This run uses the IHP SG13G2 PDK with a modified .lib file. The gates' delay, capacitance and power values were changed, so the results differ from those of the original IHP SG13G2. The other PDK files (.lef, .gds, wire RC) are unchanged.

`config.mk`:
```
export PLATFORM = ihp-sg13g2
export DESIGN_NAME = cache_arbiter
export DESIGN_NICKNAME = d
export VERILOG_FILES = /design/src/rtl/cache_arbiter.sv
export SDC_FILE = /design/constraint.sdc
export NUM_CORES = 1
export LEC_CHECK = 0
export BUFFER_PORTS_ARGS = -buffer_cell sg13g2_buf_2
export CORE_AREA = 20 20 455 458
export DETAILED_ROUTE_END_ITERATION = 10
export DIE_AREA = 0 0 475 478
export LIB_FILES = /design/modified/sg13g2_stdcell_typ_1p20V_25C.lib
export PLACE_DENSITY_LB_ADDON = 0.12
export RECOVER_POWER = 100
export SLEW_MARGIN = 10
export SYNTH_ARGS = -nofsm -noshare
export SYNTH_HDL_FRONTEND = slang
export SYNTH_SLANG_ARGS = --single-unit
```
`constraint.sdc`:
```
create_clock -name clk -period 8.73 [get_ports clk]
set_input_delay 0.873 -clock clk [delete_from_list [all_inputs] [get_ports clk]]
set_output_delay 0.873 -clock clk [all_outputs]
set_load 0.03 [all_outputs]
```
`src/rtl/cache_arbiter.sv`:
```
// cache_arbiter: shares the single physical-memory line port between the
// I-cache and the D-cache. One transaction is captured at a time, and its
// memory command is held stable until pmem_resp. The response is routed back
// to the owning cache in the same cycle. Ties go to the side that was not
// granted last, so neither side starves.
module cache_arbiter #(
  parameter int LINE_W = 256,
  parameter int ADDR_W = 32
) (
  input  logic              clk,
  input  logic              rst,
  // I-cache side
  input  logic              i_read,
  input  logic [ADDR_W-1:0] i_address,
  output logic [LINE_W-1:0] i_rdata,
  output logic              i_resp,
  // D-cache side
  input  logic              d_read,
  input  logic              d_write,
  input  logic [ADDR_W-1:0] d_address,
  input  logic [LINE_W-1:0] d_wdata,
  output logic [LINE_W-1:0] d_rdata,
  output logic              d_resp,
  // physical memory side
  output logic              pmem_read,
  output logic              pmem_write,
  output logic [ADDR_W-1:0] pmem_address,
  output logic [LINE_W-1:0] pmem_wdata,
  input  logic [LINE_W-1:0] pmem_rdata,
  input  logic              pmem_resp
);

  localparam logic [1:0] IDLE    = 2'd0;
  localparam logic [1:0] SERVE_I = 2'd1;
  localparam logic [1:0] SERVE_D = 2'd2;
  localparam logic [1:0] RECOVER = 2'd3;

  logic [1:0]        r_state;
  logic              r_last_d;
  logic              r_read;
  logic              r_write;
  logic [ADDR_W-1:0] r_address;
  logic [LINE_W-1:0] r_wdata;

  logic w_i_pend;
  logic w_d_pend;
  logic w_grant_i;
  logic w_grant_d;

  // Grant decision in IDLE: a lone requester wins; on a tie the side that
  // was not granted last wins.
  always_comb begin
    w_i_pend  = i_read;
    w_d_pend  = d_read | d_write;
    w_grant_i = w_i_pend & (~w_d_pend | r_last_d);
    w_grant_d = w_d_pend & (~w_i_pend | ~r_last_d);
  end

  // State machine plus the captured memory command. The memory outputs come
  // only from these registers, so requester changes mid-service have no effect.
  always_ff @(posedge clk or posedge rst) begin
    if (rst) begin
      r_state   <= IDLE;
      r_last_d  <= 1'b0;
      r_read    <= 1'b0;
      r_write   <= 1'b0;
      r_address <= '0;
      r_wdata   <= '0;
    end else begin
      case (r_state)
        IDLE: begin
          if (w_grant_i) begin
            r_state   <= SERVE_I;
            r_last_d  <= 1'b0;
            r_read    <= 1'b1;
            r_write   <= 1'b0;
            r_address <= i_address;
            r_wdata   <= '0;
          end else if (w_grant_d) begin
            // a simultaneous read and write is illegal; the write wins
            r_state   <= SERVE_D;
            r_last_d  <= 1'b1;
            r_read    <= ~d_write;
            r_write   <= d_write;
            r_address <= d_address;
            r_wdata   <= d_wdata;
          end
        end
        SERVE_I, SERVE_D: begin
          if (pmem_resp) begin
            r_state <= RECOVER;
            r_read  <= 1'b0;
            r_write <= 1'b0;
          end
        end
        RECOVER: begin
          r_state <= IDLE;
        end
        default: begin
          r_state <= IDLE;
        end
      endcase
    end
  end

  // Responses are combinational from pmem_resp, qualified by the owner state.
  // Read data is a plain pass-through; only the resp pulse qualifies it.
  always_comb begin
    i_resp       = (r_state == SERVE_I) & pmem_resp;
    d_resp       = (r_state == SERVE_D) & pmem_resp;
    i_rdata      = pmem_rdata;
    d_rdata      = pmem_rdata;
    pmem_read    = r_read;
    pmem_write   = r_write;
    pmem_address = r_address;
    pmem_wdata   = r_wdata;
  end

endmodule

```
`ihp-sg13g2_excerpts/config.mk`:
```
# From ihp-sg13g2/config.mk (excerpt)
# The design's config.mk overrides what is set with ?=.
export DONT_USE_CELLS += \
sg13g2_lgcp_1 \
sg13g2_sighold \
sg13g2_slgcp_1 \
sg13g2_dfrbp_2
export MIN_ROUTING_LAYER    ?= Metal2
export MAX_ROUTING_LAYER    ?= Metal5
```
`ihp-sg13g2_excerpts/tech.lef`:
```
# From ihp-sg13g2/lef/sg13g2_tech.lef (excerpt)
LAYER Metal1
  TYPE ROUTING ;
  DIRECTION HORIZONTAL ;
  PITCH 0.42 ;
  WIDTH 0.16 ;
END Metal1
LAYER Metal2
  TYPE ROUTING ;
  DIRECTION VERTICAL ;
  PITCH 0.48 ;
  WIDTH 0.20 ;
END Metal2
LAYER Metal3
  TYPE ROUTING ;
  DIRECTION HORIZONTAL ;
  PITCH 0.42 ;
  WIDTH 0.20 ;
END Metal3
LAYER Metal4
  TYPE ROUTING ;
  DIRECTION VERTICAL ;
  PITCH 0.48 ;
  WIDTH 0.20 ;
END Metal4
LAYER Metal5
  TYPE ROUTING ;
  DIRECTION HORIZONTAL ;
  PITCH 0.42 ;
  WIDTH 0.20 ;
END Metal5
# From ihp-sg13g2/lef/sg13g2_stdcell.lef (excerpt)
SITE CoreSite
  CLASS CORE ;
  SIZE 0.48 BY 3.78 ;
END CoreSite
```
`ihp-sg13g2_excerpts/setRC.tcl`:
```
# From ihp-sg13g2/setRC.tcl (excerpt)
# kohm/um and pF/um, for estimates until the routed wires are extracted.
set_layer_rc -layer Metal2 -resistance 2.53519E-03 -capacitance 1.69121E-04
set_layer_rc -layer Metal3 -resistance 1.54329E-03 -capacitance 1.82832E-04
set_layer_rc -layer Metal4 -resistance 6.31424E-04 -capacitance 1.66454E-04
set_layer_rc -layer Metal5 -resistance 6.84051E-04 -capacitance 8.57431E-05
set_wire_rc -signal -resistance 2.07259E-03 -capacitance 1.73072E-04
set_wire_rc -clock -resistance 2.48603E-03 -capacitance 1.44812E-04
```
`ihp-sg13g2_excerpts/modified/cells.lib`:
```
/* modified .lib: these are not the original PDK's values */
/* An excerpt, not the whole library; the values are the modified ones that the flow read. It holds,
   for a selection of cell families, the type with the most instances after synthesis of the first
   run. It also covers part of the worst setup path after layout of the first run. Delay tables are
   given for some arcs of that path, cut to the rows and columns near its slews and loads. Of an
   arc's conditions, only those that set its delay on the path are kept. Further tables are
   examples, with their first few index points only. Other cells, attributes and tables are omitted.
   */
/* /design/modified/sg13g2_stdcell_typ_1p20V_25C.lib (modified) */
library (sg13g2_stdcell_typ_1p20V_25C) {
  delay_model : table_lookup;
  capacitive_load_unit (1,pf);
  leakage_power_unit : "1pW";
  time_unit : "1ns";
  voltage_unit : "1V";
  input_threshold_pct_fall : 50;
  input_threshold_pct_rise : 50;
  nom_voltage : 1.2;
  output_threshold_pct_fall : 50;
  output_threshold_pct_rise : 50;
  slew_lower_threshold_pct_fall : 20;
  slew_lower_threshold_pct_rise : 20;
  slew_upper_threshold_pct_fall : 80;
  slew_upper_threshold_pct_rise : 80;
  power_lut_template (POWER_7x7ds1) {
    variable_1 : input_transition_time;
    variable_2 : total_output_net_capacitance;
  }
  lu_table_template (TIMING_DELAY_7x7ds1) {
    variable_1 : input_net_transition;
    variable_2 : total_output_net_capacitance;
  }
  power_lut_template (passive_POWER_7x1ds1) {
    variable_1 : input_transition_time;
  }
  cell (sg13g2_a22oi_1) {
    area : 10.8486;
    cell_leakage_power : 358.272;
    pin (Y) {
      direction : "output";
      function : "!((A1*A2)+(B1*B2))";
      max_capacitance : 0.3;
      timing () {
        related_pin : "A2";
        timing_sense : negative_unate;
        timing_type : combinational;
        when : "(A1 * B1)";
        cell_fall (TIMING_DELAY_7x7ds1) {
          index_1 ("0.0966, 0.174");
          index_2 ("0.001, 0.0234, 0.039");
          values ( \
            "0.0424284, 0.0975694, 0.132457", \
            "0.053519, 0.115206, 0.151369" \
          );
        }
      }
      internal_power () {
        related_pin : "B2";
        rise_power (POWER_7x7ds1) {
          index_1 ("0.0186, 0.0966");
          index_2 ("0.001, 0.0234");
          values ( \
            "0.00366206, 0.00400786", \
            "0.00328731, 0.00368787" \
          );
        }
      }
    }
    pin (A1) {
      direction : "input";
      capacitance : 0.00304154;
    }
    pin (A2) {
      direction : "input";
      capacitance : 0.00303378;
    }
    pin (B1) {
      direction : "input";
      capacitance : 0.00297711;
    }
    pin (B2) {
      direction : "input";
      capacitance : 0.00295508;
    }
  }
  cell (sg13g2_and2_1) {
    area : 9.072;
    cell_leakage_power : 233.937;
    pin (X) {
      direction : "output";
      function : "(A*B)";
      max_capacitance : 0.3;
      timing () {
        related_pin : "A";
        timing_sense : positive_unate;
        timing_type : combinational;
        cell_rise (TIMING_DELAY_7x7ds1) {
          index_1 ("0.0186, 0.0966, 0.174");
          index_2 ("0.001, 0.0234, 0.039");
          values ( \
            "0.0351377, 0.0715935, 0.0947561", \
            "0.0521982, 0.0891699, 0.112292", \
            "0.0633938, 0.100803, 0.124045" \
          );
        }
      }
    }
    pin (A) {
      direction : "input";
      capacitance : 0.00226288;
    }
    pin (B) {
      direction : "input";
      capacitance : 0.00225715;
    }
  }
  cell (sg13g2_buf_1) {
    area : 7.2576;
    cell_leakage_power : 238.285;
    pin (X) {
      direction : "output";
      function : "A";
      max_capacitance : 0.3;
      timing () {
        related_pin : "A";
        timing_sense : positive_unate;
        timing_type : combinational;
        cell_rise (TIMING_DELAY_7x7ds1) {
          index_1 ("0.0186, 0.0966, 0.174, 0.3294, 0.6408");
          index_2 ("0.001, 0.0234, 0.039, 0.0648, 0.108");
          values ( \
            "0.0298205, 0.069189, 0.0953346, 0.138491, 0.210581", \
            "0.0497846, 0.0895368, 0.115725, 0.158814, 0.231014", \
            "0.0622728, 0.102467, 0.128606, 0.171767, 0.243871", \
            "0.0797448, 0.121622, 0.147712, 0.190678, 0.262697", \
            "0.103234, 0.149405, 0.17527, 0.218182, 0.289934" \
          );
        }
        cell_fall (TIMING_DELAY_7x7ds1) {
          index_1 ("0.0186, 0.0966");
          index_2 ("0.001, 0.0234");
          values ( \
            "0.031619, 0.0647346", \
            "0.0512888, 0.0852816" \
          );
        }
      }
      internal_power () {
        related_pin : "A";
        rise_power (POWER_7x7ds1) {
          index_1 ("0.0186, 0.0966");
          index_2 ("0.001, 0.0234, 0.039");
          values ( \
            "0.00714302, 0.00765552, 0.00764236", \
            "0.00680381, 0.00722389, 0.00731989" \
          );
        }
      }
    }
    pin (A) {
      direction : "input";
      capacitance : 0.00165227;
    }
  }
  cell (sg13g2_dfrbpq_1) {
    area : 48.9888;
    cell_leakage_power : 648.355;
    pin (Q) {
      direction : "output";
      function : "IQ";
      max_capacitance : 0.3;
      timing () {
        related_pin : "CLK";
        timing_sense : non_unate;
        timing_type : rising_edge;
        cell_rise (TIMING_DELAY_7x7ds1) {
          index_1 ("0.0186, 0.0966, 0.174");
          index_2 ("0.001, 0.0234, 0.039");
          values ( \
            "0.0875347, 0.124071, 0.148328", \
            "0.108574, 0.145433, 0.169755", \
            "0.122949, 0.15974, 0.184056" \
          );
        }
      }
    }
    pin (CLK) {
      direction : "input";
      capacitance : 0.0025758;
      internal_power () {
        rise_power (passive_POWER_7x1ds1) {
          index_1 ("0.0186, 0.0966, 0.174");
          values ( \
            "0.0142504, 0.013752, 0.0137861" \
          );
        }
      }
    }
    pin (D) {
      direction : "input";
      capacitance : 0.00132025;
    }
    pin (RESET_B) {
      direction : "input";
      capacitance : 0.00473059;
    }
    ff (IQ,IQN) {
      clear : "RESET_B'";
      clocked_on : "CLK";
      next_state : "D";
    }
  }
  cell (sg13g2_inv_2) {
    area : 7.2576;
    cell_leakage_power : 156.185;
    pin (Y) {
      direction : "output";
      function : "!(A)";
      max_capacitance : 0.6;
      timing () {
        related_pin : "A";
        timing_sense : negative_unate;
        timing_type : combinational;
        cell_rise (TIMING_DELAY_7x7ds1) {
          index_1 ("0.0186, 0.0966, 0.174");
          index_2 ("0.001, 0.0468");
          values ( \
            "0.0166301, 0.078401", \
            "0.0313071, 0.117846", \
            "0.0384336, 0.148898" \
          );
        }
      }
    }
    pin (A) {
      direction : "input";
      capacitance : 0.00408591;
    }
  }
  cell (sg13g2_mux2_1) {
    area : 18.144;
    cell_leakage_power : 633.091;
    pin (X) {
      direction : "output";
      function : "(!S*A0)+(S*A1)";
      max_capacitance : 0.3;
      timing () {
        related_pin : "A0";
        timing_sense : positive_unate;
        timing_type : combinational;
        cell_rise (TIMING_DELAY_7x7ds1) {
          index_1 ("0.0186, 0.0966, 0.174");
          index_2 ("0.001, 0.0234, 0.039");
          values ( \
            "0.0396589, 0.0751092, 0.0973921", \
            "0.0574862, 0.0931036, 0.115435", \
            "0.0696176, 0.105683, 0.128086" \
          );
        }
      }
    }
    pin (A0) {
      direction : "input";
      capacitance : 0.00275274;
    }
    pin (A1) {
      direction : "input";
      capacitance : 0.00285576;
    }
    pin (S) {
      direction : "input";
      capacitance : 0.00499981;
    }
  }
  cell (sg13g2_nand2_1) {
    area : 7.2576;
    cell_leakage_power : 197.427;
    pin (Y) {
      direction : "output";
      function : "!(A*B)";
      max_capacitance : 0.3;
      timing () {
        related_pin : "A";
        timing_sense : negative_unate;
        timing_type : combinational;
        cell_rise (TIMING_DELAY_7x7ds1) {
          index_1 ("0.0186, 0.0966, 0.174");
          index_2 ("0.001, 0.0234, 0.039");
          values ( \
            "0.0120405, 0.046036, 0.0689509", \
            "0.023164, 0.0686419, 0.0923742", \
            "0.028715, 0.0865532, 0.11312" \
          );
        }
      }
    }
    pin (A) {
      direction : "input";
      capacitance : 0.00216445;
    }
    pin (B) {
      direction : "input";
      capacitance : 0.00223359;
    }
  }
  cell (sg13g2_nor2_1) {
    area : 7.2576;
    cell_leakage_power : 121.898;
    pin (Y) {
      direction : "output";
      function : "!(A+B)";
      max_capacitance : 0.3;
      timing () {
        related_pin : "A";
        timing_sense : negative_unate;
        timing_type : combinational;
        cell_rise (TIMING_DELAY_7x7ds1) {
          index_1 ("0.0186, 0.0966, 0.174");
          index_2 ("0.001, 0.0234");
          values ( \
            "0.0348168, 0.143521", \
            "0.0544568, 0.169353", \
            "0.0651284, 0.191893" \
          );
        }
      }
    }
    pin (A) {
      direction : "input";
      capacitance : 0.0022501;
    }
    pin (B) {
      direction : "input";
      capacitance : 0.0021601;
    }
  }
  cell (sg13g2_o21ai_1) {
    area : 9.072;
    cell_leakage_power : 249.481;
    pin (Y) {
      direction : "output";
      function : "!((A1+A2)*B1)";
      max_capacitance : 0.3;
      timing () {
        related_pin : "A2";
        timing_sense : negative_unate;
        timing_type : combinational;
        cell_rise (TIMING_DELAY_7x7ds1) {
          index_1 ("0.0186, 0.0966");
          index_2 ("0.0234, 0.039");
          values ( \
            "0.129818, 0.194242", \
            "0.151195, 0.21583" \
          );
        }
      }
    }
    pin (A1) {
      direction : "input";
      capacitance : 0.00340527;
    }
    pin (A2) {
      direction : "input";
      capacitance : 0.00337401;
    }
    pin (B1) {
      direction : "input";
      capacitance : 0.00324173;
    }
  }
  cell (sg13g2_or2_1) {
    area : 9.072;
    pin (X) {
      direction : "output";
      function : "(A+B)";
      max_capacitance : 0.3;
      timing () {
        related_pin : "A";
        timing_sense : positive_unate;
        timing_type : combinational;
        cell_fall (TIMING_DELAY_7x7ds1) {
          index_1 ("0.0186, 0.0966, 0.174");
          index_2 ("0.001, 0.0234");
          values ( \
            "0.0871646, 0.147933", \
            "0.114763, 0.176305", \
            "0.134039, 0.197163" \
          );
        }
      }
    }
    pin (A) {
      direction : "input";
      capacitance : 0.00187625;
    }
    pin (B) {
      direction : "input";
      capacitance : 0.00174581;
    }
  }
  cell (sg13g2_or3_1) {
    area : 12.7008;
    cell_leakage_power : 248.723;
    pin (X) {
      direction : "output";
      function : "(A+B+C)";
      max_capacitance : 0.3;
    }
    pin (A) {
      direction : "input";
      capacitance : 0.00197161;
    }
    pin (B) {
      direction : "input";
      capacitance : 0.001921;
    }
    pin (C) {
      direction : "input";
      capacitance : 0.00182634;
    }
  }
}
```
# results with the modified .lib
[Use of the excerpt's cells after synthesis of the first run]
Cells by type
  buf_1: count 512, area of all instances 3715.9 um^2
  dfrbpq_1: count 293, area of all instances 14353.7 um^2
  a22oi_1: count 257, area of all instances 2788.1 um^2
  inv_2: count 244, area of all instances 1770.9 um^2
  mux2_1: count 65, area of all instances 1179.4 um^2
  o21ai_1: count 4, area of all instances 36.3 um^2
  nand2_1: count 4, area of all instances 29.0 um^2
  nor2_1: count 3, area of all instances 21.8 um^2
  and2_1: count 2, area of all instances 18.1 um^2
  or3_1: count 1, area of all instances 12.7 um^2
  or2_1: count 1, area of all instances 9.1 um^2
  types not in the excerpt (8): count 83, area of all instances 2015.8 um^2
  total: count 1469, area of all instances 25950.7 um^2

[Cell delays on the worst setup path of the routed design of the first run]
Loads are pin plus wire capacitance. Wire resistance can move a delay away from a plain table lookup.
Start of the path
  path kind: input -> register
  input arrival: 0.8730 ns
Arc by arc
  buf_1: timing arc A->X, edge in and out fall->fall, wire delay to the input 0.0000 ns, input slew 0.0001 ns, fanout 4, load capacitance 0.0149 pF, arc delay 0.0472 ns, arrival at the output 0.9203 ns
  or2_1: timing arc A->X, edge in and out fall->fall, wire delay to the input 0.0002 ns, input slew 0.0324 ns, fanout 2, load capacitance 0.0064 pF, arc delay 0.1068 ns, arrival at the output 1.0273 ns
  o21ai_1: timing arc A2->Y, edge in and out fall->rise, wire delay to the input 0.0000 ns, input slew 0.0344 ns, fanout 6, load capacitance 0.0321 pF, arc delay 0.1698 ns, arrival at the output 1.1971 ns
  buf_1: timing arc A->X, edge in and out rise->rise, wire delay to the input 0.0002 ns, input slew 0.2028 ns, fanout 8, load capacitance 0.0552 pF, arc delay 0.1580 ns, arrival at the output 1.3553 ns
  buf_1: timing arc A->X, edge in and out rise->rise, wire delay to the input 0.0021 ns, input slew 0.1377 ns, fanout 8, load capacitance 0.0496 pF, arc delay 0.1391 ns, arrival at the output 1.4965 ns
  buf_1: timing arc A->X, edge in and out rise->rise, wire delay to the input 0.0020 ns, input slew 0.1242 ns, fanout 8, load capacitance 0.0384 pF, arc delay 0.1185 ns, arrival at the output 1.6170 ns
  buf_1: timing arc A->X, edge in and out rise->rise, wire delay to the input 0.0015 ns, input slew 0.0970 ns, fanout 7, load capacitance 0.0359 pF, arc delay 0.1103 ns, arrival at the output 1.7288 ns
  buf_1: timing arc A->X, edge in and out rise->rise, wire delay to the input 0.0006 ns, input slew 0.0913 ns, fanout 7, load capacitance 0.0278 pF, arc delay 0.0952 ns, arrival at the output 1.8246 ns
  buf_1: timing arc A->X, edge in and out rise->rise, wire delay to the input 0.0005 ns, input slew 0.0716 ns, fanout 5, load capacitance 0.0206 pF, arc delay 0.0779 ns, arrival at the output 1.9030 ns
  buf_1: timing arc A->X, edge in and out rise->rise, wire delay to the input 0.0002 ns, input slew 0.0550 ns, fanout 8, load capacitance 0.0384 pF, arc delay 0.1035 ns, arrival at the output 2.0068 ns
  a22oi_1: timing arc A2->Y, edge in and out rise->fall, wire delay to the input 0.0005 ns, input slew 0.0971 ns, fanout 1, load capacitance 0.0054 pF, arc delay 0.0532 ns, arrival at the output 2.0605 ns
  inv_2: timing arc A->Y, edge in and out fall->rise, wire delay to the input 0.0000 ns, input slew 0.0340 ns, fanout 1, load capacitance 0.0026 pF, arc delay 0.0218 ns, arrival at the output 2.0824 ns
End of the path
  arrival time: 2.0824 ns
  data required time: 8.8140 ns
  slack: 6.7316 ns

# results with the modified .lib
==> results summary, run 1 <==
The largest net degree at the start of global routing is 9. The path with the worst hold slack has its endpoint at pmem_address[10]$_DFFE_PP0P_. Before antenna repair, the detailed router went through 4 iterations.

The ratio of final minimum period to clock period is between 20 and 25%. After detailed routing, the number of vias per cell comes to about 6.0. The path type of the worst min-delay path is register to register.

The highest routed metal layer is Metal5. The synthesized design devotes to its leading area cell type between 50 and 60% of total area. The sum of negative setup slack came out at 0 ns. The die covers ~230,000 sq um.

The number of instances on the worst hold path is 1. The count of nets after finishing came out at about 2,300. The routed via count is 10,304.

The number of global-route vias before repair was about 12,000. The worst setup path is launched from an input port. The clock edge transition at the registers on the reported setup and hold paths came out at ~0.020 ns. The tap cell count came out at 0. The combined global-route utilization of all metal layers came out at between 5 and 6%. The power density over the cells came out at between 200 and 250 nW/um^2.

The count of final setup violators came out at 0. The worst setup path is captured at a register. The mean instance size in the synthesized netlist is 17.67 sq um. The count of buffers from port buffering is 617. The detailed placement HPWL is between 90 and 100 mm.

The unique cell type count in the Yosys netlist came out at 19. The tool flagged a number of max-cap violations equal to 0. The number of design rule violations left after detail routing came out at 0.

The synthesized cell area came out at about 26,000 sq um. The clock period minus worst slack is 1.998 ns. The final count of pins violating max slew came to 0.

Row generation in the floorplan step produced ~120 rows. Synthesis produced a netlist with a net count of roughly 2,100. By area the synthesized netlist is led by sg13g2_dfrbpq_1, sg13g2_buf_1, sg13g2_a22oi_1, sg13g2_inv_2, sg13g2_mux2_1.

The overflow left after global routing came out at 0. The worst pin sits at a relative slew slack of around 87%. The worst hold path begins at pmem_address[10]$_DFFE_PP0P_. The worst hold-check slack is roughly 0.16 ns. The flow ran to the end, and the final reports show no timing, DRC or antenna violations.

The worst reg-to-reg path cell count is 12. In the detailed route, the total length drawn on Metal4 is between 3 and 4 mm. The wire length after detailed routing is between 100 and 150 mm. The initial antenna violation count is 1. The biggest area consumer among synthesized cells is sg13g2_dfrbpq_1.

The initial core utilization is ~14%. The reg2reg setup slack is 7.43 ns. The worst register-to-register path begins at r_state[0]$_DFFE_PP0P_. For the worst setup path, the data arrival time is 2.08 ns.

Synthesis handed over a netlist of about 1,500 instances. The CTS tree is built. The overall power of the completed layout came out at 6.990 mW.

The congestion estimate from routability-driven global placement came to 0.5955. The number of flip-flops and latches in the synthesized netlist came out at between 200 and 300. The number of setup buffers added after CTS is 0. The slew at the pin closest to its max-slew limit is roughly 0.32 ns. The count of non-filler cells in the finished layout is between 1,500 and 2,000.

For this run, the number of Yosys warnings is 1. The path type of the worst setup path is input port to register. In this run the worst path has a maximum fanout of 8. No sink is reached through more buffers than the 3 on the longest clock path.

The number of max-fanout violations in the final report came to 0. The clock sink total came out at about 300. For this run, the register share of the synthesized area comes to between 50 and 60%. The highest attainable clock frequency is roughly 500 MHz. The depth of the CTS H-tree came out at 3. The horizontal die dimension is about 480 um. The worst ir drop on vdd is between 0.002 and 0.003 V. The wire length the detailed router placed on Metal2 came out at between 40 and 50 mm. The share of layout cells above drive strength 1 is a little over a third.

The number of nets still failing antenna checks after routing came out at 0. The total length of routed Metal3 wires came out at 54.45 mm. The region available for standard cell placement spans about 190,000 sq um.

The worst path required time is roughly 9 ns. The post-CTS resize count is 0. In this run, the number of DRC markers left after iteration 0 of detailed routing was roughly 400. The cell count after placement came out at 1,655.

The final routed wire length divided by cell count is ~62 um. The number of primary I/O pins came out at 1,386. The final hold violation count came to 0. The first-pass GRT wire length came out at between 100 and 150 mm. The worst register-to-register path ends at pmem_wdata[17]$_DFFE_PP0P_. The repair_antennas step left the layout with diodes totalling 0. The die boundary height is between 400 and 500 um.

Setup repair after global routing left no endpoint under its margin. Between clock sinks in the finished design, the worst skew comes to 0.01079 ns. The cell sitting at the root of the clock tree is a sg13g2_buf_16. The layout overhead on the synthesized area came out at 10.46%. For this design the static power due to leakage is 25,440 nW.

The insertion delay to the later sink of the worst-skew pair came out at 0.15 ns. The number of buffers created by CTS came out at 46. The hold buffer count at CTS is 0.
-- cell families (layout without fill, tap and decap cells) --
family	count (synthesis)	after routing	synth area share, %
multiplexers	65	65	4.545
flip-flops	293	293	55.31
AO/OA/AOI/OAI	261	261	10.88
AND/OR/NAND/NOR	15	15	0.5034
buffers and inverters	835	1071	28.76
-- cell usage after synthesis (all sizes together) --
cell type	count
buf	578
or3	1
nand2	4
dfrbpq	293
and3	1
nor2b	2
inv	257
nor2	3
and2	2
a22oi	257
o21ai	4
nand3	1
or2	1
mux2	65
-- layout by cell type (no fill, tap or decap) --
cell type and instances:
sg13g2_buf_1 440, sg13g2_buf_2 324, sg13g2_dfrbpq_1 293, sg13g2_a22oi_1 257
sg13g2_inv_2 228, sg13g2_mux2_1 65, sg13g2_buf_16 49, sg13g2_inv_1 29
sg13g2_o21ai_1 4, sg13g2_nand2_1 4, sg13g2_nor2_1 3, sg13g2_nor2b_1 2
sg13g2_and2_1 2, sg13g2_or2_1 1, sg13g2_and3_1 1, sg13g2_nand3_1 1
sg13g2_or3_1 1, sg13g2_inv_4 1
-- per-layer routing --
layer | vias up | GRT usage (%)
Metal1 | 4969 | -
Metal2 | 5119 | 11.48
Metal3 | 206 | 10.82
Metal4 | 10 | 0.8835
Metal5 | - | 0.1439
-- through the flow --
step	worst slack (ns)	instance area, sq um	utilization [%]
final	6.732	28680	15.19
after detailed placement	6.537	27000	14.30
after global routing	6.587	28680	15.19
after global placement	6.525	27000	14.30
after floorplan	3.769	25960	-
after CTS	6.725	29240	15.48
-- state kept, by name (all words and copies together) (netlist names) --
name and flops:
pmem_write 1, r_last_d 1, r_state 2, pmem_wdata 256, pmem_address 32, pmem_read 1
-- area by class of cell --
type	count	area (sq um)
fill	13905	160200
inverter	257	1813
clock buffer	49	2223
sequential	293	14350
timing repair buffer	764	6133
multi-input combinational	341	4144
clock inverter	1	10.89
-- how the worst max path moves through the flow --
stage | from | to | depth (start not counted)
finish | d_write | pmem_wdata[94]$_DFFE_PP0P_ | 12
global route | d_write | pmem_wdata[64]$_DFFE_PP0P_ | 12
CTS | d_write | pmem_wdata[64]$_DFFE_PP0P_ | 12
detailed placement | d_write | pmem_wdata[59]$_DFFE_PP0P_ | 12
global placement | d_write | pmem_wdata[87]$_DFFE_PP0P_ | 12
floorplan | rst | pmem_address[0]$_DFFE_PP0P_ | 1
-- worst max-delay path, cell delays in order --
cell and delay, ns:
sg13g2_buf_1 0.05, sg13g2_or2_1 0.11, sg13g2_o21ai_1 0.17, sg13g2_buf_1 0.16
sg13g2_buf_1 0.14, sg13g2_buf_1 0.12, sg13g2_buf_1 0.11, sg13g2_buf_1 0.10
sg13g2_buf_1 0.08, sg13g2_buf_1 0.10, sg13g2_a22oi_1 0.05, sg13g2_inv_2 0.02
-- power by group --
| part | switching (mW) | total (mW) | internal [mW] |
|---|---|---|---|
| Clock | 0.406 | 1.46 | 1.03 |
| Combinational | 1.24 | 1.98 | 0.743 |
| Sequential | 0.201 | 3.55 | 3.35 |
Note: power is estimated with default switching activity, not from simulation.
==> run 2, diff against run 1 <==
- CORE_AREA: 20 20 455 458 -> 20 20 459 462
- DIE_AREA: 0 0 475 478 -> 0 0 479 482
- clock period: 8.73 -> 1.75 ns (I/O delays scaled with it)
# results with the modified .lib
==> run 2 against run 1 <==
  * First-iteration DRC count grew 5.2%
  * Routed wire length is 13% lower
  * Global-route usage down 0.86 points
  * Sequential power increased to 5.0 times the previous value
  * Sequential cell count stayed put
  * Worst setup slack worse by 6.0 ns
  * Clock-buffer cell count increased by 3
  * Clock skew decreased by 0.0026 ns
  * Cell count is 0.29% higher
  * Non-clock buffer count is 3 higher
  * Final area increased by 0.23%
==> results summary, run 2 (same netlist as run 1, synthesis figures left out) <==
The run finished with clean final reports. The die footprint is 230,900 sq um (+1.7%). The worst path required time came out at 1.83 ns (-6.98 ns). Subtracting the final worst setup slack from the clock period gives 1.025 ns. The largest net degree at the start of global routing came to 9 (unchanged).

The insertion delay to the later sink of the worst-skew pair is 0.16 ns (about the same). The number of buffers on the longest clock path came out at 3 (unchanged). The final hold violation count is 0 (unchanged). The ratio of final minimum period to clock period is ~59%. The number of nets still failing antenna checks after routing is 0 (unchanged). The placement-stage cell area is 27,040 sq um (+0.13%).

The number of flip-flops under the largest register name is 256 (unchanged). The worst slew slack as a fraction of its limit is 82.55% (-4.8 points). The standard-cell row count came to 116 (+0.87%).

The tap cell count is 0 (unchanged). The die boundary height is 482 um (+0.84%). Derived from the worst setup path, the maximum achievable clock frequency is between 900 and 1000 MHz.

The CTS tree is built. Setup repair after global routing left no endpoint under its margin. The data arrival time of the critical path is 1.11 ns (-0.97 ns). The path class of the tightest hold or removal check is input port to register. The antenna cell count was 0 (unchanged). The count of final setup violators came out at 0 (unchanged). Leaving out fill and tap cells, the most frequent cell in the layout is sg13g2_buf_1. The cell count after placement came to 1,658 (+0.18%).

The number of buffers created by CTS came out at 46 (unchanged). The initial core utilization is 13.50% (-0.25 points). The post-CTS resize count is 0 (unchanged). The layout overhead on the synthesized area came out at 10.71%. The worst clock skew is 0.008177 ns (-0.002613 ns). The total iterations of the first detailed-routing run is 4 (unchanged).

The number of global-route vias before repair came out at 11,879 (-1.5%). The number of max-fanout violations in the final report is 0 (unchanged). The overall power of the completed layout is 34.62 mW (+400%).

The initial antenna violation count is 2 (+1). The area of the core region is 192,400 sq um (+1.9%). The clock edge transition at the registers on the reported setup and hold paths was 0.01 ns (about the same). The depth of the CTS H-tree came out at 3 (unchanged). The highest net fanout along the worst path came out at 8 (unchanged).

The clock sink total was 293 (unchanged). The post-route cell area came out at 28,740 sq um (+0.23%). The wire length after detailed routing came out at 91.92 mm (-13%). The path type of the worst setup path is input port to register. The reported max-cap violation count came to 0 (unchanged). The power density over the cells is 1205 nW/um^2 (+390%).

The tree is rooted in a sg13g2_buf_16. The worst ir drop on vdd came out at 0.01782 V (+590%). The iteration-0 DRC count of the detailed router is 423 (+5.2%).

The count of nets after finishing came out at 2,288 (+0.13%). The count of non-filler cells in the finished layout came to 1,710 (+0.29%). The overflow left after global routing is 0 (unchanged). The number of setup buffers added after CTS came to 0 (unchanged). The static leakage was 26,000 nW (+2.2%). The first-pass GRT wire length came out at 120.2 mm (-12%). The average via count per standard cell came out at 5.974 (-1.2%). The combined global-route utilization of all metal layers came out at 4.957% (-0.86 points). The detailed placement HPWL was 77.86 mm (-15%). The count of buffers from port buffering is 617 (unchanged). The slew at the pin closest to its max-slew limit is 0.4376 ns (+0.1210 ns). The horizontal die dimension is 479 um (+0.84%). The placer's final routability congestion estimate is 0.5960 (about the same).

The hold buffer count at CTS came to 0 (unchanged). The final count of pins violating max slew is 0 (unchanged). The routed via count is 10,215 (-0.86%).

The startpoint type of the worst setup path is an input port. The worst setup path is captured at a register. The number of primary I/O pins is 1,386 (unchanged).

The number of design rule violations left after detail routing was 0 (unchanged). Leaving out fill and tap cells, the most frequent cells in the layout are sg13g2_buf_1, sg13g2_buf_2, sg13g2_dfrbpq_1. The share of layout cells above drive strength 1 is 35.67% (+0.36 points). The sum of negative setup slack is 0 ns (unchanged). The final routed wire length divided by cell count came out at 53.75 um (-13%).
## run 2: final timing paths
kind / start / endpoint / slack, ns / cells past startpoint
worst max-delay path: d_write / pmem_address[20]$_DFFE_PP0P_ / 0.73 / 8
worst min-delay path: d_wdata[218] / pmem_wdata[218]$_DFFE_PP0P_ / 0.13 / 3
worst max register to register: r_state[0]$_DFFE_PP0P_ / pmem_wdata[82]$_DFFE_PP0P_ / 0.79 / 8
worst min register to register: pmem_write$_DFFE_PP0P_ / pmem_write$_DFFE_PP0P_ / 0.15 / 2
max in group asynchronous: rst / pmem_wdata[38]$_DFFE_PP0P_ / 0.75 / 6
min in group asynchronous: rst / pmem_wdata[99]$_DFFE_PP0P_ / 0.57 / 3
## run 2: stage by stage
| step | hold slack (ns) | util (%) | worst slack (ns) |
|---|---|---|---|
| after floorplan | 0.1619 | - | 0.4375 |
| after detailed placement | 0.1456 | 14.06 | 0.5774 |
| after global routing | 0.05242 | 14.94 | 0.5503 |
| final | 0.1252 | 14.94 | 0.7254 |
| after CTS | 0.05644 | 15.23 | 0.7717 |
| after global placement | 0.1487 | 14.06 | 0.5598 |
## run 2: final cells by class
| type | count | area (sq um) |
|---|---|---|
| clock buffer | 52 | 2266 |
| fill | 14168 | 163600 |
| inverter | 257 | 1823 |
| multi-input combinational | 341 | 4144 |
| sequential | 293 | 14350 |
| timing repair buffer | 767 | 6154 |
## run 2: power by group
group          switching [mW]  internal, mW
Clock                    2.01          5.18
Combinational            6.02          3.73
Sequential              0.953          16.7
Total                    8.98          25.6
## run 2: layer usage
metal / global-route usage, % / vias to the layer above / routed length (um)
Metal5: 0.04384 / - / 257
Metal4: 0.1468 / 8 / 733
Metal3: 9.928 / 147 / 50330
Metal2: 9.619 / 5093 / 40600
Metal1: - / 4967 / -
## run 2: worst max-delay path, stage by stage
cell and delay, ns:
sg13g2_buf_1 0.05, sg13g2_or2_1 0.12, sg13g2_o21ai_1 0.11, sg13g2_buf_1 0.16, sg13g2_buf_1 0.15, sg13g2_buf_1 0.13, sg13g2_buf_1 0.12, sg13g2_mux2_1 0.09
==> run 3, diff against run 2 <==
- CORE_AREA: 20 20 459 462 -> 20 20 455 458
- DIE_AREA: 0 0 479 482 -> 0 0 475 478
- clock period: 1.75 -> 1.05 ns (I/O delays scaled with it)
# results with the modified .lib
==> run 3 against run 2 <==
  * Critical path type unchanged
  * First-iteration DRC count down 26%
  * Critical endpoint is now pmem_wdata[202]$_DFFE_PP0P_
  * Combinational power up 73%
  * Worst setup slack worse by 0.64 ns
  * Sequential cell count unchanged
  * Via count up 4.3%
==> results summary, run 3 (same netlist as run 1, synthesis figures left out) <==
The first-pass GRT wire length came out at 136.1 mm (+13%). The average via count per standard cell came out at 5.972 (about the same). The total iterations of the first detailed-routing run came out at 4 (unchanged). The clock edge transition at the registers on the reported setup and hold paths was 0.02 ns (about the same). The detailed placement HPWL is 91.90 mm (+18%). The iteration-0 DRC count of the detailed router is 315 (-26%). The count of nets after finishing was 2,363 (+3.3%). The depth of the CTS H-tree was 3 (unchanged). The buffer type at the clock tree root is sg13g2_buf_16. The post-CTS resize count is 0 (unchanged).

The tightest min-delay check is of the input port to register type. The worst ir drop on vdd is 0.01986 V (+11%). The reported max-cap violation count is 0 (unchanged).

The area growth from synthesis to layout is 14.40%. The number of design rule violations left after detail routing is 0 (unchanged). The path type of the worst setup path is input port to register. The Metal3 demand-to-capacity share in global routing came out at 10.97% (+1.0 points). The insertion delay to the later sink of the worst-skew pair was 0.15 ns (about the same). The worst path required time is 1.14 ns (-0.69 ns). The worst slew slack as a fraction of its limit came out at 92.14% (+9.6 points).

TritonCTS built the clock tree. The combined global-route utilization of all metal layers came out at 5.806% (+0.85 points). The data arrival time of the critical path came out at 1.05 ns (-0.06 ns).

The slew at the pin closest to its max-slew limit is 0.1971 ns (-0.2406 ns). The Metal4 capacity usage during global routing is 0.6531% (+0.51 points). The worst stage delay on the critical path is 0.22 ns (+0.06 ns). The pre-CTS setup slack is 0.09476 ns (-0.4826 ns). Setup repair after global routing left no endpoint under its margin.

The flow ran to the end, and the final reports show no timing, DRC or antenna violations. The slowest stage of the critical path belongs to the cell sg13g2_dlygate4sd3_1. The ratio of final minimum period to clock period is 91.74%. STA classifies the critical path startpoint as an input port.

The share of layout cells above drive strength 1 is 34.98% (-0.69 points). The power density over the cells came out at 1967 nW/um^2 (+63%). The initial antenna violation count is 1 (-1). The static leakage is 25,290 nW (-2.7%). The clock period minus worst slack came out at 0.9633 ns. The highest net fanout along the worst path was 8 (unchanged).

The number of max-fanout violations in the final report came out at 0 (unchanged). The die boundary height is 478 um (-0.83%). The final worst slack is 0.08675 ns (-0.6387 ns). The final routed wire length divided by cell count was 59.13 um (+10%). Counting stages on the worst path, the most repeated cell is sg13g2_buf_1.

The clock sink total is 293 (unchanged). The wire length after detailed routing was 105.5 mm (+15%). The initial core utilization is 13.75% (+0.25 points). The library cell used most frequently in the layout, excluding fill and tap cells, is sg13g2_buf_1. The highest attainable clock frequency is 1038 MHz. The routed via count is 10,654 (+4.3%). Walking the worst path, the cells encountered are dlygate4sd3_1 -> buf_2 -> or2_1 -> o21ai_1 -> buf_2 -> buf_1 -> buf_1 -> buf_1 -> a22oi_1 -> inv_2. The number of flip-flops under the largest register name came out at 256 (unchanged). In the layout the commonest cells are sg13g2_buf_1, sg13g2_buf_2, sg13g2_dfrbpq_1. The number of global-route vias before repair came out at 12,444 (+4.8%). The standard-cell row count is 115 (-0.86%). The largest net degree at the start of global routing is 9 (unchanged).

The number of nets still failing antenna checks after routing came out at 0 (unchanged). The die footprint is 227,100 sq um (-1.7%). The placer's final routability congestion estimate came to 0.5767 (-3.2%). The number of buffers on the longest clock path came out at 3 (unchanged).

The number of setup buffers added after CTS is 0 (unchanged). The overflow left after global routing came out at 0 (unchanged). The area of the core region is 188,800 sq um (-1.8%). The antenna cell count is 0 (unchanged). The horizontal die dimension came out at 475 um (-0.84%). The number of buffers created by CTS was 46 (unchanged). The Metal2 track demand over resource is 11.29% (+1.7 points). The final hold violation count came to 0 (unchanged). The final count of pins violating max slew came to 0 (unchanged). The type of element capturing the critical path is a register. The worst clock skew is 0.008218 ns (+0.00004013 ns).

The number of primary I/O pins is 1,386 (unchanged). The count of final setup violators came to 0 (unchanged). The count of buffers from port buffering came to 617 (unchanged).

The tap cell count came out at 0 (unchanged). The sum of negative setup slack came out at 0 ns (unchanged). The layer with the highest usage after global routing is Metal2.
run 3: layout make-up:
| type | instances | area (sq um) |
|---|---|---|
| fillers | 13884 | 159100 |
| flip-flops and latches | 293 | 14350 |
| repair buffers | 842 | 7116 |
| multi-input cells | 341 | 4144 |
| clock buffers | 51 | 2261 |
| inverters | 257 | 1823 |
run 3: path summary, 6_finish.rpt:
kind	cells after the start	slack, ns	startpoint	end
min	3	0.06	d_wdata[106]	pmem_wdata[106]$_DFFE_PP0P_
max	10	0.09	d_write	pmem_wdata[202]$_DFFE_PP0P_
max in group asynchronous	5	0.38	rst	pmem_wdata[151]$_DFFE_PP0P_
min reg2reg	2	0.15	pmem_write$_DFFE_PP0P_	pmem_write$_DFFE_PP0P_
max reg2reg	8	0.34	r_state[0]$_DFFE_PP0P_	pmem_wdata[64]$_DFFE_PP0P_
min in group asynchronous	3	0.31	rst	pmem_wdata[164]$_DFFE_PP0P_
run 3: critical path: cells and delay by family:
| family | cells | cell delay (ns) |
|---|---|---|
| AND/OR/NAND/NOR | 1 | 0.13 |
| buffers and inverters | 7 | 0.65 |
| AO/OA/AOI/OAI | 2 | 0.14 |
run 3: metrics by stage:
step / hold slack (ns) / util, % / total power [mW] / instance area (sq um) / instances
finish: 0.05721 / 15.73 / 58.41 / 29700 / 1784
global route: 0.004020 / 15.73 / 60.96 / 29700 / 1784
CTS: 0.00005757 / 16.04 / 60.41 / 30280 / 1784
detailed placement: 0.1457 / 14.47 / 48.09 / 27320 / 1690
global placement: 0.1460 / 14.47 / 48.25 / 27320 / 1690
floorplan: 0.1460 / - / 43.95 / 25970 / 1469
run 3: per-layer routing:
| layer | part of all wire, % | wire, um |
|---|---|---|
| Metal4 | 2.8 | 2905 |
| Metal2 | 44 | 46050 |
| Metal5 | 1.4 | 1456 |
| Metal3 | 52 | 55070 |
run 3: timing repair:
action	in CTS	in global routing
setup endpoints to repair	0	0
hold endpoints to repair	43	0
hold buffers	43	0
run 3: power by group:
group | internal, mW | switching, mW | total (mW)
clock | 8.64 | 3.37 | 12.0
sequential | 27.8 | 1.59 | 29.4
combinational | 6.53 | 10.4 | 16.9
